===== config.mk =====
export PLATFORM = asap7
export DESIGN_NAME = inter_port_demux_flat
export DESIGN_NICKNAME = d
export VERILOG_FILES = /design/src/rtl/inter_port_demux_if.sv /design/src/rtl/inter_port_demux.sv /design/src/flat_wrapper.sv
export SDC_FILE = /design/constraint.sdc
export NUM_CORES = 1
export LEC_CHECK = 0
export BUFFER_PORTS_ARGS = -buffer_cell BUFx2_ASAP7_75t_R
export CAP_MARGIN = 0
export CORE_MARGIN = 2.5
export CORE_UTILIZATION = 50
export CORNER = BC
export CTS_CLUSTER_DIAMETER = 40
export DETAILED_ROUTE_END_ITERATION = 10
export HOLD_SLACK_MARGIN = 10.0
export PLACE_DENSITY = 0.77
export SETUP_SLACK_MARGIN = 50.0
export SLEW_MARGIN = 30
export SYNTH_ARGS = -nofsm -noshare
export SYNTH_HDL_FRONTEND = slang
export SYNTH_SLANG_ARGS = --single-unit

===== constraint.sdc =====
# times in ps, capacitances in fF
create_clock -name iClk -period 1840 [get_ports iClk]
set_input_delay 552 -clock iClk [delete_from_list [all_inputs] [get_ports iClk]]
set_output_delay 552 -clock iClk [all_outputs]
set_load 2 [all_outputs]

===== src/rtl/inter_port_demux_if.sv =====
// Bus bundle for inter_port_demux: inbound crossbar stream, per-queue egress
// streams and the packet statistics.
interface inter_port_demux_if #(
    parameter int NUM_OUT = 4,
    parameter int DST_W   = 4,
    parameter int MSG_W   = 34
);
    logic [MSG_W-1:0]         iInterMsg;
    logic [DST_W-1:0]         iInterDst;
    logic                     iInterVld;
    logic                     oInterRdy;
    logic [NUM_OUT*MSG_W-1:0] oPortMsg;
    logic [NUM_OUT-1:0]       oPortVld;
    logic [NUM_OUT-1:0]       iPortRdy;
    logic [NUM_OUT*16-1:0]    oPktCnt;
    logic [15:0]              oDropCnt;

    modport slave (
        input  iInterMsg, iInterDst, iInterVld, iPortRdy,
        output oInterRdy, oPortMsg, oPortVld, oPktCnt, oDropCnt
    );

    modport master (
        output iInterMsg, iInterDst, iInterVld, iPortRdy,
        input  oInterRdy, oPortMsg, oPortVld, oPktCnt, oDropCnt
    );
endinterface


===== src/rtl/inter_port_demux.sv =====
// Steers whole packets from one crossbar return stream to NUM_OUT egress queues,
// each behind a main+skid register pair, with forwarded/dropped packet counters.
module inter_port_demux #(
    parameter int NUM_OUT = 4,
    parameter int DST_W   = 4,
    parameter int MSG_W   = 34
) (
    input  logic              iClk,
    input  logic              iRst,
    inter_port_demux_if.slave bus
);
    typedef enum logic [1:0] {ST_IDLE = 2'd0, ST_FWD = 2'd1, ST_DROP = 2'd2} state_t;

    state_t           state_q, state_d;
    logic [DST_W-1:0] dst_q, dst_d;
    logic [15:0]      drop_cnt_q, drop_cnt_d;

    logic                     sop, eop, dst_ok, route, acc, fwd_eop;
    logic [DST_W-1:0]         tgt;
    logic [NUM_OUT-1:0]       tgt_hot, skid_full, push_hot, main_vld;
    logic [NUM_OUT*MSG_W-1:0] port_msg;
    logic [NUM_OUT*16-1:0]    pkt_cnt;

    // In IDLE the candidate queue comes straight from the inbound word, so an
    // SOP word can be accepted in the same cycle it is presented.
    always_comb begin
        sop    = bus.iInterMsg[0];
        eop    = bus.iInterMsg[1];
        dst_ok = int'(bus.iInterDst) < NUM_OUT;
        tgt    = (state_q == ST_IDLE) ? bus.iInterDst : dst_q;
        route  = (state_q == ST_FWD) || ((state_q == ST_IDLE) && sop && dst_ok);
    end

    assign bus.oInterRdy = !iRst && (!route || !(|(skid_full & tgt_hot)));
    assign acc           = bus.iInterVld && bus.oInterRdy;
    assign push_hot      = (acc && route) ? tgt_hot : '0;
    assign fwd_eop       = acc && route && eop;

    always_comb begin
        state_d    = state_q;
        dst_d      = dst_q;
        drop_cnt_d = drop_cnt_q;
        if (acc) begin
            case (state_q)
                ST_IDLE: begin
                    if (sop && dst_ok) begin
                        dst_d   = bus.iInterDst;
                        state_d = eop ? ST_IDLE : ST_FWD;
                    end else begin
                        drop_cnt_d = drop_cnt_q + 16'd1;
                        state_d    = eop ? ST_IDLE : ST_DROP;
                    end
                end
                ST_FWD, ST_DROP: begin
                    if (eop) state_d = ST_IDLE;
                end
                default: state_d = ST_IDLE;
            endcase
        end
    end

    always_ff @(posedge iClk or posedge iRst) begin
        if (iRst) begin
            state_q    <= ST_IDLE;
            dst_q      <= '0;
            drop_cnt_q <= 16'd0;
        end else begin
            state_q    <= state_d;
            dst_q      <= dst_d;
            drop_cnt_q <= drop_cnt_d;
        end
    end

    genvar gi;
    generate
        for (gi = 0; gi < NUM_OUT; gi++) begin : g_lane
            logic [MSG_W-1:0] main_msg_q, main_msg_d, skid_msg_q, skid_msg_d;
            logic             main_vld_q, main_vld_d, skid_vld_q, skid_vld_d;
            logic             pop;
            logic [15:0]      pkt_cnt_q, pkt_cnt_d;

            assign tgt_hot[gi] = (tgt == DST_W'(gi));

            // The skid only fills when a word arrives while the main register
            // is stalled; it drains into main on the next downstream pop.
            always_comb begin
                pop        = main_vld_q && bus.iPortRdy[gi];
                main_msg_d = main_msg_q;
                main_vld_d = main_vld_q;
                skid_msg_d = skid_msg_q;
                skid_vld_d = skid_vld_q;
                pkt_cnt_d  = pkt_cnt_q;
                if (skid_vld_q) begin
                    if (pop) begin
                        main_msg_d = skid_msg_q;
                        skid_vld_d = 1'b0;
                    end
                end else if (push_hot[gi]) begin
                    if (!main_vld_q || pop) begin
                        main_msg_d = bus.iInterMsg;
                        main_vld_d = 1'b1;
                    end else begin
                        skid_msg_d = bus.iInterMsg;
                        skid_vld_d = 1'b1;
                    end
                end else if (pop) begin
                    main_vld_d = 1'b0;
                end
                if (fwd_eop && tgt_hot[gi]) pkt_cnt_d = pkt_cnt_q + 16'd1;
            end

            always_ff @(posedge iClk or posedge iRst) begin
                if (iRst) begin
                    main_msg_q <= '0;
                    main_vld_q <= 1'b0;
                    skid_msg_q <= '0;
                    skid_vld_q <= 1'b0;
                    pkt_cnt_q  <= 16'd0;
                end else begin
                    main_msg_q <= main_msg_d;
                    main_vld_q <= main_vld_d;
                    skid_msg_q <= skid_msg_d;
                    skid_vld_q <= skid_vld_d;
                    pkt_cnt_q  <= pkt_cnt_d;
                end
            end

            assign main_vld[gi]                  = main_vld_q;
            assign skid_full[gi]                 = skid_vld_q;
            assign port_msg[gi*MSG_W +: MSG_W]   = main_msg_q;
            assign pkt_cnt[gi*16 +: 16]          = pkt_cnt_q;
        end
    endgenerate

    assign bus.oPortVld = main_vld;
    assign bus.oPortMsg = port_msg;
    assign bus.oPktCnt  = pkt_cnt;
    assign bus.oDropCnt = drop_cnt_q;
endmodule


===== src/flat_wrapper.sv =====
// flat-port wrapper written by rule: the top's interface ports become plain ports
module inter_port_demux_flat 
#(
    parameter int NUM_OUT = 4,
    parameter int DST_W   = 4,
    parameter int MSG_W   = 34
)
  (iClk, iRst, bus_iInterMsg, bus_iInterDst, bus_iInterVld, bus_iPortRdy, bus_oInterRdy, bus_oPortMsg, bus_oPortVld, bus_oPktCnt, bus_oDropCnt);
  inter_port_demux_if #(.NUM_OUT(NUM_OUT), .DST_W(DST_W), .MSG_W(MSG_W)) bus_i ();
  input  logic iClk;
  input  logic iRst;
  input wire logic [$bits(bus_i.iInterMsg)-1:0] bus_iInterMsg;
  input wire logic [$bits(bus_i.iInterDst)-1:0] bus_iInterDst;
  input wire logic [$bits(bus_i.iInterVld)-1:0] bus_iInterVld;
  input wire logic [$bits(bus_i.iPortRdy)-1:0] bus_iPortRdy;
  output wire logic [$bits(bus_i.oInterRdy)-1:0] bus_oInterRdy;
  output wire logic [$bits(bus_i.oPortMsg)-1:0] bus_oPortMsg;
  output wire logic [$bits(bus_i.oPortVld)-1:0] bus_oPortVld;
  output wire logic [$bits(bus_i.oPktCnt)-1:0] bus_oPktCnt;
  output wire logic [$bits(bus_i.oDropCnt)-1:0] bus_oDropCnt;
  assign bus_i.iInterMsg = bus_iInterMsg;
  assign bus_i.iInterDst = bus_iInterDst;
  assign bus_i.iInterVld = bus_iInterVld;
  assign bus_i.iPortRdy = bus_iPortRdy;
  assign bus_oInterRdy = bus_i.oInterRdy;
  assign bus_oPortMsg = bus_i.oPortMsg;
  assign bus_oPortVld = bus_i.oPortVld;
  assign bus_oPktCnt = bus_i.oPktCnt;
  assign bus_oDropCnt = bus_i.oDropCnt;
  inter_port_demux #(.NUM_OUT(NUM_OUT), .DST_W(DST_W), .MSG_W(MSG_W)) u_core (.iClk(iClk), .iRst(iRst), .bus(bus_i));
endmodule

# [Word level (Yosys, flattened, before mapping)]
# Index checks and enable logic that the tools add are counted.
# W data, S select, Z words.
[totals] ff_bits=366 in_bits=45 output_inout_bits=221
[classes] addsub=5 magnitude_cmp=1 n_eq_ne=14 muxes=51 bitwise=10 reduce_logical=59
[ops] cell="$mux W34" count=16
[ops] cell="$add A16 B1 Y16 const B" count=5
[ops] cell="$reduce_and A3 Y1" count=14
[ops] cell="$mux W1" count=29
[ops] cell="$reduce_bool A2 Y1" count=12
[ops] cell="$ne A2 B2 Y1 const B" count=9
[ops] cell="$logic_and A1 B1 Y1" count=15
[ops] cell="$not A1 Y1" count=9
[ops] cell="$eq A4 B2 Y1 const B" count=2
[ops] cell="$mux W4" count=2
[ops] cell="$logic_not A1 Y1" count=7
[ops] cell="$logic_or A1 B1 Y1" count=6
[ops] cell="$mux W2" count=3
[ops] cell="$and A4 B4 Y4" count=1
[ops] cell="$eq A4 B1 Y1 const B" count=1
[ops] cell="$logic_not A4 Y1" count=1
[ops] cell="$lt A4 B3 Y1 const B" count=1
[ops] cell="$pmux W2 S2" count=1
[ops] cell="$reduce_or A4 Y1" count=1
[ops] cell="$eq A2 B1 Y1 const B" count=1
[ops] cell="$eq A2 B2 Y1 const B" count=1
[ops] cell="$logic_not A2 Y1" count=1
[ops] cell="$reduce_and A2 Y1" count=1
[ops] cell="$reduce_or A2 Y1" count=1

# [Longest topological paths before layout]
# Gate-level depths: netlist of the first run.
[depth] depth_word=13 depth_mapped=12 mapped_depth_nobuf=6

# [Worst setup path after synthesis of the first run]
# Ideal clock, no wire load.
[synth_path] path_type="input-to-reg" startpoint="input port iRst" endpoint="register u_core.g_lane[0].main_msg_q[0]" t_arrival_ps=1568.7 t_required_ps=1833.5 slack_ps=264.7 stages=8 n_path_buf=2 cell_sequence="INVx1 > AND2x2 > OA211x2 > BUFx2 > AND5x2 > OAI21x1 > BUFx2 > AOI21x1"
[synth_via] elab_chain_len=7
[synth_lines] item="start: declaration" line="flat_wrapper.sv:11" text="input logic iRst;"
[synth_lines] item="$logic_not A1 Y1" line="inter_port_demux.sv:34" text="assign bus.oInterRdy = !iRst && (!route || !(|(skid_full & tgt_hot)));"
[synth_lines] item="$logic_and A1 B1 Y1" line="inter_port_demux.sv:34"
[synth_lines] item="$logic_and A1 B1 Y1" line="inter_port_demux.sv:35" text="assign acc = bus.iInterVld && bus.oInterRdy;"
[synth_lines] item="$logic_and A1 B1 Y1" line="inter_port_demux.sv:36" text="assign push_hot = (acc && route) ? tgt_hot : '0;"
[synth_lines] item="$mux W4" line="inter_port_demux.sv:36"
[synth_lines] item="$reduce_bool A2 Y1 (no source line)"
[synth_lines] item="$reduce_and A3 Y1 (no source line)"
[synth_lines] item="end signal: assignment" line="inter_port_demux.sv:120" text="main_msg_q <= main_msg_d;"
[synth_lines] item="end: declaration" line="inter_port_demux.sv:77" text="logic [MSG_W-1:0] main_msg_q, main_msg_d, skid_msg_q, skid_msg_d;"
# No other way between the ends.
# A chain may end at the register's enable or synchronous reset.

# [Final worst setup path of the first run]
[layout_path] startpoint="input port bus_iInterDst[3]" endpoint="output port bus_oInterRdy"
[layout_via] elab_chain_len=7 word_cells_on_any_way=14 classes_between="order compare (1); eq/ne (3); mux (1); bitwise (1); reduce/logical (8)"
[layout_lines] item="start: declaration" line="flat_wrapper.sv:13" text="input wire logic [$bits(bus_i.iInterDst)-1:0] bus_iInterDst;"
[layout_lines] item="$mux W4" line="inter_port_demux.sv:30" text="tgt = (state_q == ST_IDLE) ? bus.iInterDst : dst_q;"
[layout_lines] item="$eq A4 B1 Y1, or another cell as far along" line="inter_port_demux.sv:82" text="assign tgt_hot[gi] = (tgt == DST_W'(gi));"
[layout_lines] item="$and A4 B4 Y4" line="inter_port_demux.sv:34"
[layout_lines] item="$reduce_or A4 Y1" line="inter_port_demux.sv:34"
[layout_lines] item="$logic_not A1 Y1" line="inter_port_demux.sv:34"
[layout_lines] item="$logic_or A1 B1 Y1 (*)" line="inter_port_demux.sv:34"
[layout_lines] item="$logic_and A1 B1 Y1 (*)" line="inter_port_demux.sv:34"
[layout_lines] item="end: declaration" line="flat_wrapper.sv:16" text="output wire logic [$bits(bus_i.oInterRdy)-1:0] bus_oInterRdy;"
# Every way passes the cells marked *; elsewhere a longest branch is shown, timed or not.

==> results of run 1 <==
[worst min path at each step]
stage                               startpoint                              end  slack (ps)  cells past startpoint
6_report       u_core.g_lane[2].skid_msg_q[28]  u_core.g_lane[2].skid_msg_q[28]          39                      1
5_1_grt        u_core.g_lane[3].skid_msg_q[32]  u_core.g_lane[3].skid_msg_q[32]          39                      1
4_1_cts        u_core.g_lane[2].skid_msg_q[24]  u_core.g_lane[2].skid_msg_q[24]          39                      1
3_5_place_dp   u_core.g_lane[2].skid_msg_q[19]  u_core.g_lane[2].skid_msg_q[19]          39                      1
3_3_place_gp   u_core.g_lane[2].skid_msg_q[19]  u_core.g_lane[2].skid_msg_q[19]          38                      1
2_1_floorplan   u_core.g_lane[0].skid_msg_q[0]   u_core.g_lane[0].skid_msg_q[0]          37                      1
[critical path, stage by stage]
cell      delay [ps]
BUFx2             12
NOR2x1            12
NAND2x1           20
AOI221x1          57
AO22x1            49
AOI21x1           11
BUFx2             17
[state kept, by name, indices dropped and copies added (netlist names)]
register	cells
u_core.g_lane.main_msg_q	136
u_core.g_lane.skid_msg_q	136
u_core.g_lane.pkt_cnt_q	64
u_core.bus.oDropCnt	16
u_core.dst_q	4
u_core.g_lane.main_vld_q	4
u_core.g_lane.skid_vld_q	4
u_core.state_q	2
[power breakdown]
group,total (mW),internal [mW],switching [mW]
registers,0.282,0.269,0.0127
clock network,0.224,0.118,0.106
logic,0.103,0.0418,0.0607
[metrics by stage]
stage	std cells	util	hold slack, ps
2_1_floorplan	2280	-	37.2
3_3_place_gp	2585	0.557	38.2
3_5_place_dp	2589	0.558	38.7
4_1_cts	2624	0.572	38.8
5_1_grt	2637	0.577	39.1
6_report	2637	0.577	38.5
[metal layers]
metal,up-vias,track usage,part of all wire
M2,11500,0.226,0.33
M5,6,0.0242,0.042
M3,1676,0.207,0.49
M6,0,0,0.00027
M1,7150,-,-
M7,-,0,0
M4,236,0.0363,0.14
[Yosys cell counts, drive strengths merged, types with 10 or more instances]
library cell  number  area (sq um)
AND2             146          12.8
INV              274          12.0
AO211             36          8.40
DFFASRHQN        366           139
NAND2             13          1.20
AO21             140          12.2
OR2               10         0.875
AND3             128          11.2
OAI21             41          4.78
AND4              21          2.14
OR4               29          2.96
OA21              45          4.59
BUF              151          13.5
OR3               22          1.92
NOR2              24          2.10
AOI21            242          28.2
AND5              22          3.09
XNOR2             76          12.2
OA211            105          12.2
[cells by family after synthesis]
group / Yosys count
buffers and inverters: 425
and+or+nand+nor: 427
xor gates and xnor gates: 76
other: 1
AOI/OAI and AO/OA: 620
DFF: 366
[area by class of cell]
type / count / area share
clock buffer: 31 / 0.0235
tap: 176 / 0.0156
timing repair buffer: 297 / 0.0725
inverter: 274 / 0.0366
clock inverter: 4 / 0.00186
multi-input combinational: 1123 / 0.379
tie: 366 / 0.0487
sequential: 366 / 0.422
==> out/results.md, run 1 <==
• **fraction of synthesized cell area in xor and xnor cells** 0.0423
• **cells resized by post-CTS repair** 0
• **fillcell total** 2,879
• **remaining design rule violation count** 0
• **peak clock frequency supported by timing** 0.777 GHz
• **Max Slew Vio Count** 0
• **synthesis warning total** 1
• **post-detailed-routing wire length** 7.32 mm
• **Adder-Cell Fraction of Synth Area** 0
• **main combinational cell family by area after synthesis** compound AO/OA/AOI/OAI gates
• **antenna diode count** 0
• **average wire per standard cell** 2.78 microns
• **worst setup skew after layout** 7.93 ps
• **arrival time worst endpoint** 734 ps
• **most frequent cells in the layout** 366 x DFFASRHQNx1, 366 x TIEHIx1, 273 x INVx1, 270 x BUFx2, 242 x AOI21x1
• **async set-reset flop share out of synthesis** 1.00
• **initial drt markers** 482
• **Worst IR Drop VDD** 0.000875 V
• **path type of the worst setup path** input port to primary output
• **source-to-sink clock delay at the later pin of the worst-skew pair** 71 ps
• **most used flip-flop cell after synthesis** DFFASRHQNx1
• **area of the core** 570 sq um
• **netlist area before placement** 289 sq um
• **relative max-transition margin** 0.301
• **portion of the post-synthesis area used by sequential elements** 0.481
• **count of distinct cell types in the synthesized netlist** 36
• **sum of negative setup slack** 0 ps
• **max cap viols** 0
• **gate count of the mapped netlist** 1,915
• **Net count, final** 2,493
• **Clock Sink Count** 366
• **area growth from synthesis to layout** 13.8%
• **post-synthesis simple-gate area fraction** 0.138
• **Row Count** 88
• **Clk pin slew, worst setup/hold paths** 15 ps
• **Post-CTS Hold Buffers** 0
• **height of the die** 29.0 microns
• **H-tree depth** 1
• **worst-case register-to-register setup slack** 1387 ps
• **buffer levels on the longest clock path** 3
• **Storage cell area** 139 sq um
• **kind of launch point of the worst setup path** input port
• **M4 routed wirelength** 1.04 mm
• **min cycle time layout** 1286 ps
• **sum of net half-perimeters after detailed placement** 5.01 mm
• **smallest setup slack after layout** 554 ps
• **number of synthesized register bits** 366
• **WL M3** 3.58 mm
• **Final Total Pwr** 0.609 mW
• **Crit. End Element** primary output
• **crit path from** bus_iInterDst[3]
• **Hold Violations, Final** 0
• **Data required, critical path** 1288 ps
• **number of global-route vias before repair** 18,300
• **count of antenna-violating nets left after detailed routing** 0
• **via density per instance** 7.80
• **Post-Place Worst Slack** 558 ps
• **Critical R2R Launch** u_core.state_q[0]
• **endpoints failing setup** 0
• **total leakage power** 200 nW
• **pin count of the biggest net entering global routing** 157
• **maximum net fanout on the critical path** 12
• **wire length the detailed router placed on M2** 2.38 mm
• **run status** completed
• **r2r endpoint** u_core.g_lane[2].skid_msg_q[14]
• **number of cell instances on the worst register-to-register path** 7
• **routability congestion estimate from global placement** 0.572
• **top-level I/O count** 266
• **overall die area** 843 sq um
• **number of detailed-route iterations in the first pass** 6
• **wire length of the first global-routing pass** 10.8 mm
• **die width** 29.0 microns
• **share of the clock period used by the worst path** 0.699
• **total global-route track usage** 0.101
• **number of buffers inserted by post-CTS setup repair** 0
• **compound-gate portion of the synthesized area** 0.251
• **detailed-route via count** 20,600
• **Worst Tran Pin Value** 224 ps
• **TritonCTS Buffers** 20
• **Hold WC Path Type** register to register
• **Port Buf Inserts** 265
• **total area of multi-input combinational cells** 124 sq um
• **CTS root buffer** BUFx8
• **setup repair after global routing missed its margin** false
• **Non-Filler Cell Area, Final** 328 sq um
• **clock tree from TritonCTS** done
• **placement-stage cell area** 318 sq um
• **capture point of the worst path** bus_oInterRdy
• **fraction of final layout cells with drive strength greater than 1** 0.308
• **total power divided by cell area** 1850 mW/mm^2
• **Syn Area/Cell** 0.151 sq um
• **overall overflow remaining after global route** 0
• **effective utilization at floorplan** 0.507
(Power assumes the default switching activity.)
==> inputs of run 2 (changes only) <==
==> constraint.sdc (replaced) <==
# times in ps, capacitances in fF
create_clock -name iClk -period 1335 [get_ports iClk]
set_input_delay 400.5 -clock iClk [delete_from_list [all_inputs] [get_ports iClk]]
set_output_delay 400.5 -clock iClk [all_outputs]
set_load 2 [all_outputs]
==> run 2 against run 1 <==
Critical endpoint unchanged; global-route usage down 0.059 points; clock power grew 39%; via count grew 0.34%; critical path depth unchanged; setup slack lost 200 ps; die area unchanged; sequential cell count unchanged; register-to-register slack worse by 490 ps; first-iteration DRC count is 6.4% higher; design area grew 0.29%; sequential share of layout area fell by 0.12 points; clock skew rose by 0.51 ps.
==> out/results.md, run 2 (synthesis gave the netlist of run 1 again) <==
• **run status** completed
• **worst-case register-to-register setup slack** 892 ps, -494 ps
• **Worst IR Drop VDD** 0.00115 V, +32%
• **post-detailed-routing wire length** 7.32 mm, about the same
• **number of detailed-route iterations in the first pass** 6, unchanged
• **effective utilization at floorplan** 0.507, unchanged
• **proportion of total power due to net switching** 0.297, +0.00224
• **Post-CTS Hold Buffers** 0, unchanged
• **cells resized by post-CTS repair** 0, unchanged
• **worst setup skew after layout** 8.44 ps, +0.512 ps
• **source-to-sink clock delay at the later pin of the worst-skew pair** 72 ps, +2 ps
• **number of global-route vias before repair** 18,200, -0.68%
• **share of the clock period used by the worst path** 0.734
• **Port Buf Inserts** 265, unchanged
• **clock tree from TritonCTS** done
• **relative max-transition margin** 0.179, -0.122
• **min cycle time layout** 979 ps
• **endpoints failing setup** 0, unchanged
• **Hold Violations, Final** 0, unchanged
• **remaining design rule violation count** 0, unchanged
• **most frequent cells in the layout** 366 x DFFASRHQNx1, 366 x TIEHIx1, 273 x INVx1, 268 x BUFx2, 242 x AOI21x1
• **Clk pin slew, worst setup/hold paths** 15 ps, about the same
• **overall die area** 843 sq um, unchanged
• **arrival time worst endpoint** 579 ps, -155 ps
• **final instance count without filler cells** 2,639, +0.076%
• **Flop pwr share** 0.461, -0.002
• **detailed-route via count** 20,600, +0.34%
• **H-tree depth** 1, unchanged
• **WL M3** 3.62 mm, +1.1%
• **TritonCTS Buffers** 20, unchanged
• **Data required, critical path** 935 ps, -354 ps
• **number of cell instances on the worst register-to-register path** 8, +1
• **Row Count** 88, unchanged
• **Crit. End Element** primary output
• **via density per instance** 7.82, +0.26%
• **pin count of the biggest net entering global routing** 142, -9.6%
• **routability congestion estimate from global placement** 0.570, -0.21%
• **Top Registers** u_core.g_lane.main_msg_q: 136 flops, u_core.g_lane.skid_msg_q: 136 flops, u_core.g_lane.pkt_cnt_q: 64 flops
• **switching power summed over all nets** 0.251 mW, +39%
• **total global-route track usage** 0.100, -0.000593
• **Worst Tran Pin Value** 263 ps, +39.2 ps
• **Max Slew Vio Count** 0, unchanged
• **die width** 29.0 microns, unchanged
• **top-level I/O count** 266, unchanged
• **setup repair after global routing missed its margin** false
• **Comb power frac** 0.169, about the same
• **M4 routed wirelength** 1.04 mm, -0.48%
• **launch instance of the worst min-delay path** u_core.g_lane[2].skid_msg_q[24]
• **total power divided by cell area** 2560 mW/mm^2, +38%
• **max cap viols** 0, unchanged
• **maximum net fanout on the critical path** 12, unchanged
• **total placed cells including tap cells** 2,591, +0.077%
• **antenna diode count** 0, unchanged
• **area growth from synthesis to layout** 14.1%
• **count of cells along the worst hold path** 1, unchanged
• **Clock Sink Count** 366, unchanged
• **peak clock frequency supported by timing** 1.02 GHz
• **sum of negative setup slack** 0 ps, unchanged
• **fraction of final layout cells with drive strength greater than 1** 0.308, about the same
• **path type of the worst setup path** input port to primary output
• **Hold WC Path Type** register to register
• **Critical R2R Launch** u_core.state_q[1]
• **internal power consumption** 0.591 mW, +38%
• **fillcell total** 2,829, -1.7%
• **r2r endpoint** u_core.g_lane[1].skid_msg_q[3]
• **height of the die** 29.0 microns, unchanged
• **portion of total power attributed to the clock network** 0.370, +0.002
• **initial drt markers** 513, +6.4%
• **wire length of the first global-routing pass** 10.8 mm, about the same
• **CTS root buffer** BUFx8
• **Net count, final** 2,495, +0.080%
• **number of buffers inserted by post-CTS setup repair** 0, unchanged
• **total leakage power** 202 nW, +0.61%
• **area of the core** 570 sq um, unchanged
• **buffer levels on the longest clock path** 3, unchanged
• **count of antenna-violating nets left after detailed routing** 0, unchanged
• **sum of net half-perimeters after detailed placement** 5.04 mm, +0.60%
• **average wire per standard cell** 2.77 microns, -0.16%
• **kind of launch point of the worst setup path** input port
• **overall overflow remaining after global route** 0, unchanged
• **wire length the detailed router placed on M2** 2.38 mm, -0.21%
• **end point of the most critical hold path** u_core.g_lane[2].skid_msg_q[24]
[run 2: power by group through the flow]
stage               registers (mW)  logic [mW]  clock network (mW)
finish                       0.388       0.143               0.312
global route                 0.388       0.150               0.323
CTS                          0.389       0.141               0.312
detailed placement           0.398       0.140                   0
global placement             0.397       0.139                   0
floorplan                    0.402       0.111                   0
[run 2: worst max-delay path by stage]
stage	startpoint	end	slack, ps	depth (start not counted)
final	bus_iInterDst[3]	bus_oInterRdy	356	7
after global routing	bus_iInterDst[3]	bus_oInterRdy	348	7
after CTS	bus_iInterDst[3]	bus_oInterRdy	357	7
after detailed placement	bus_iInterDst[3]	bus_oInterRdy	357	7
after global placement	bus_iInterDst[3]	bus_oInterRdy	360	7
after floorplan	iRst	u_core.g_lane[0].main_msg_q[0]	328	8
[run 2: final cells by class]
cell class,instances,area [sq um],area share
multi-input cells,1123,124,0.378
inverters,274,12.1,0.0366
clock inverters,6,0.744,0.00226
clock buffers,29,7.63,0.0231
repair buffers,299,24.7,0.0751
well taps,176,5.13,0.0156
flip-flops and latches,366,139,0.421
tie cells,366,16.0,0.0486
[run 2: metal layers]
metal / up-vias / GRT usage / share of wire
M3: 1715 / 0.209 / 0.50
M6: 0 / 0 / 0
M4: 224 / 0.0346 / 0.14
M7: - / 0 / 0
M2: 11600 / 0.225 / 0.32
M5: 2 / 0.0203 / 0.038
M1: 7155 / - / -
[run 2: critical path, stage by stage]
cell      delay (ps)
BUFx2             12
NOR2x1            12
NAND2x1           19
AOI221x1          56
AO22x1            48
AOI21x1           12
BUFx2             17
[run 2: metrics by stage]
step / area (sq um) / util / total power, mW / setup slack [ps] / hold WS (ps)
after CTS: 326 / 0.573 / 0.842 / 357 / 38.6
after detailed placement: 318 / 0.558 / 0.538 / 357 / 38.5
after global routing: 329 / 0.578 / 0.862 / 348 / 39.4
after global placement: 317 / 0.557 / 0.536 / 360 / 38.2
final: 329 / 0.578 / 0.842 / 356 / 38.3
after floorplan: 305 / - / 0.513 / 328 / 37.2
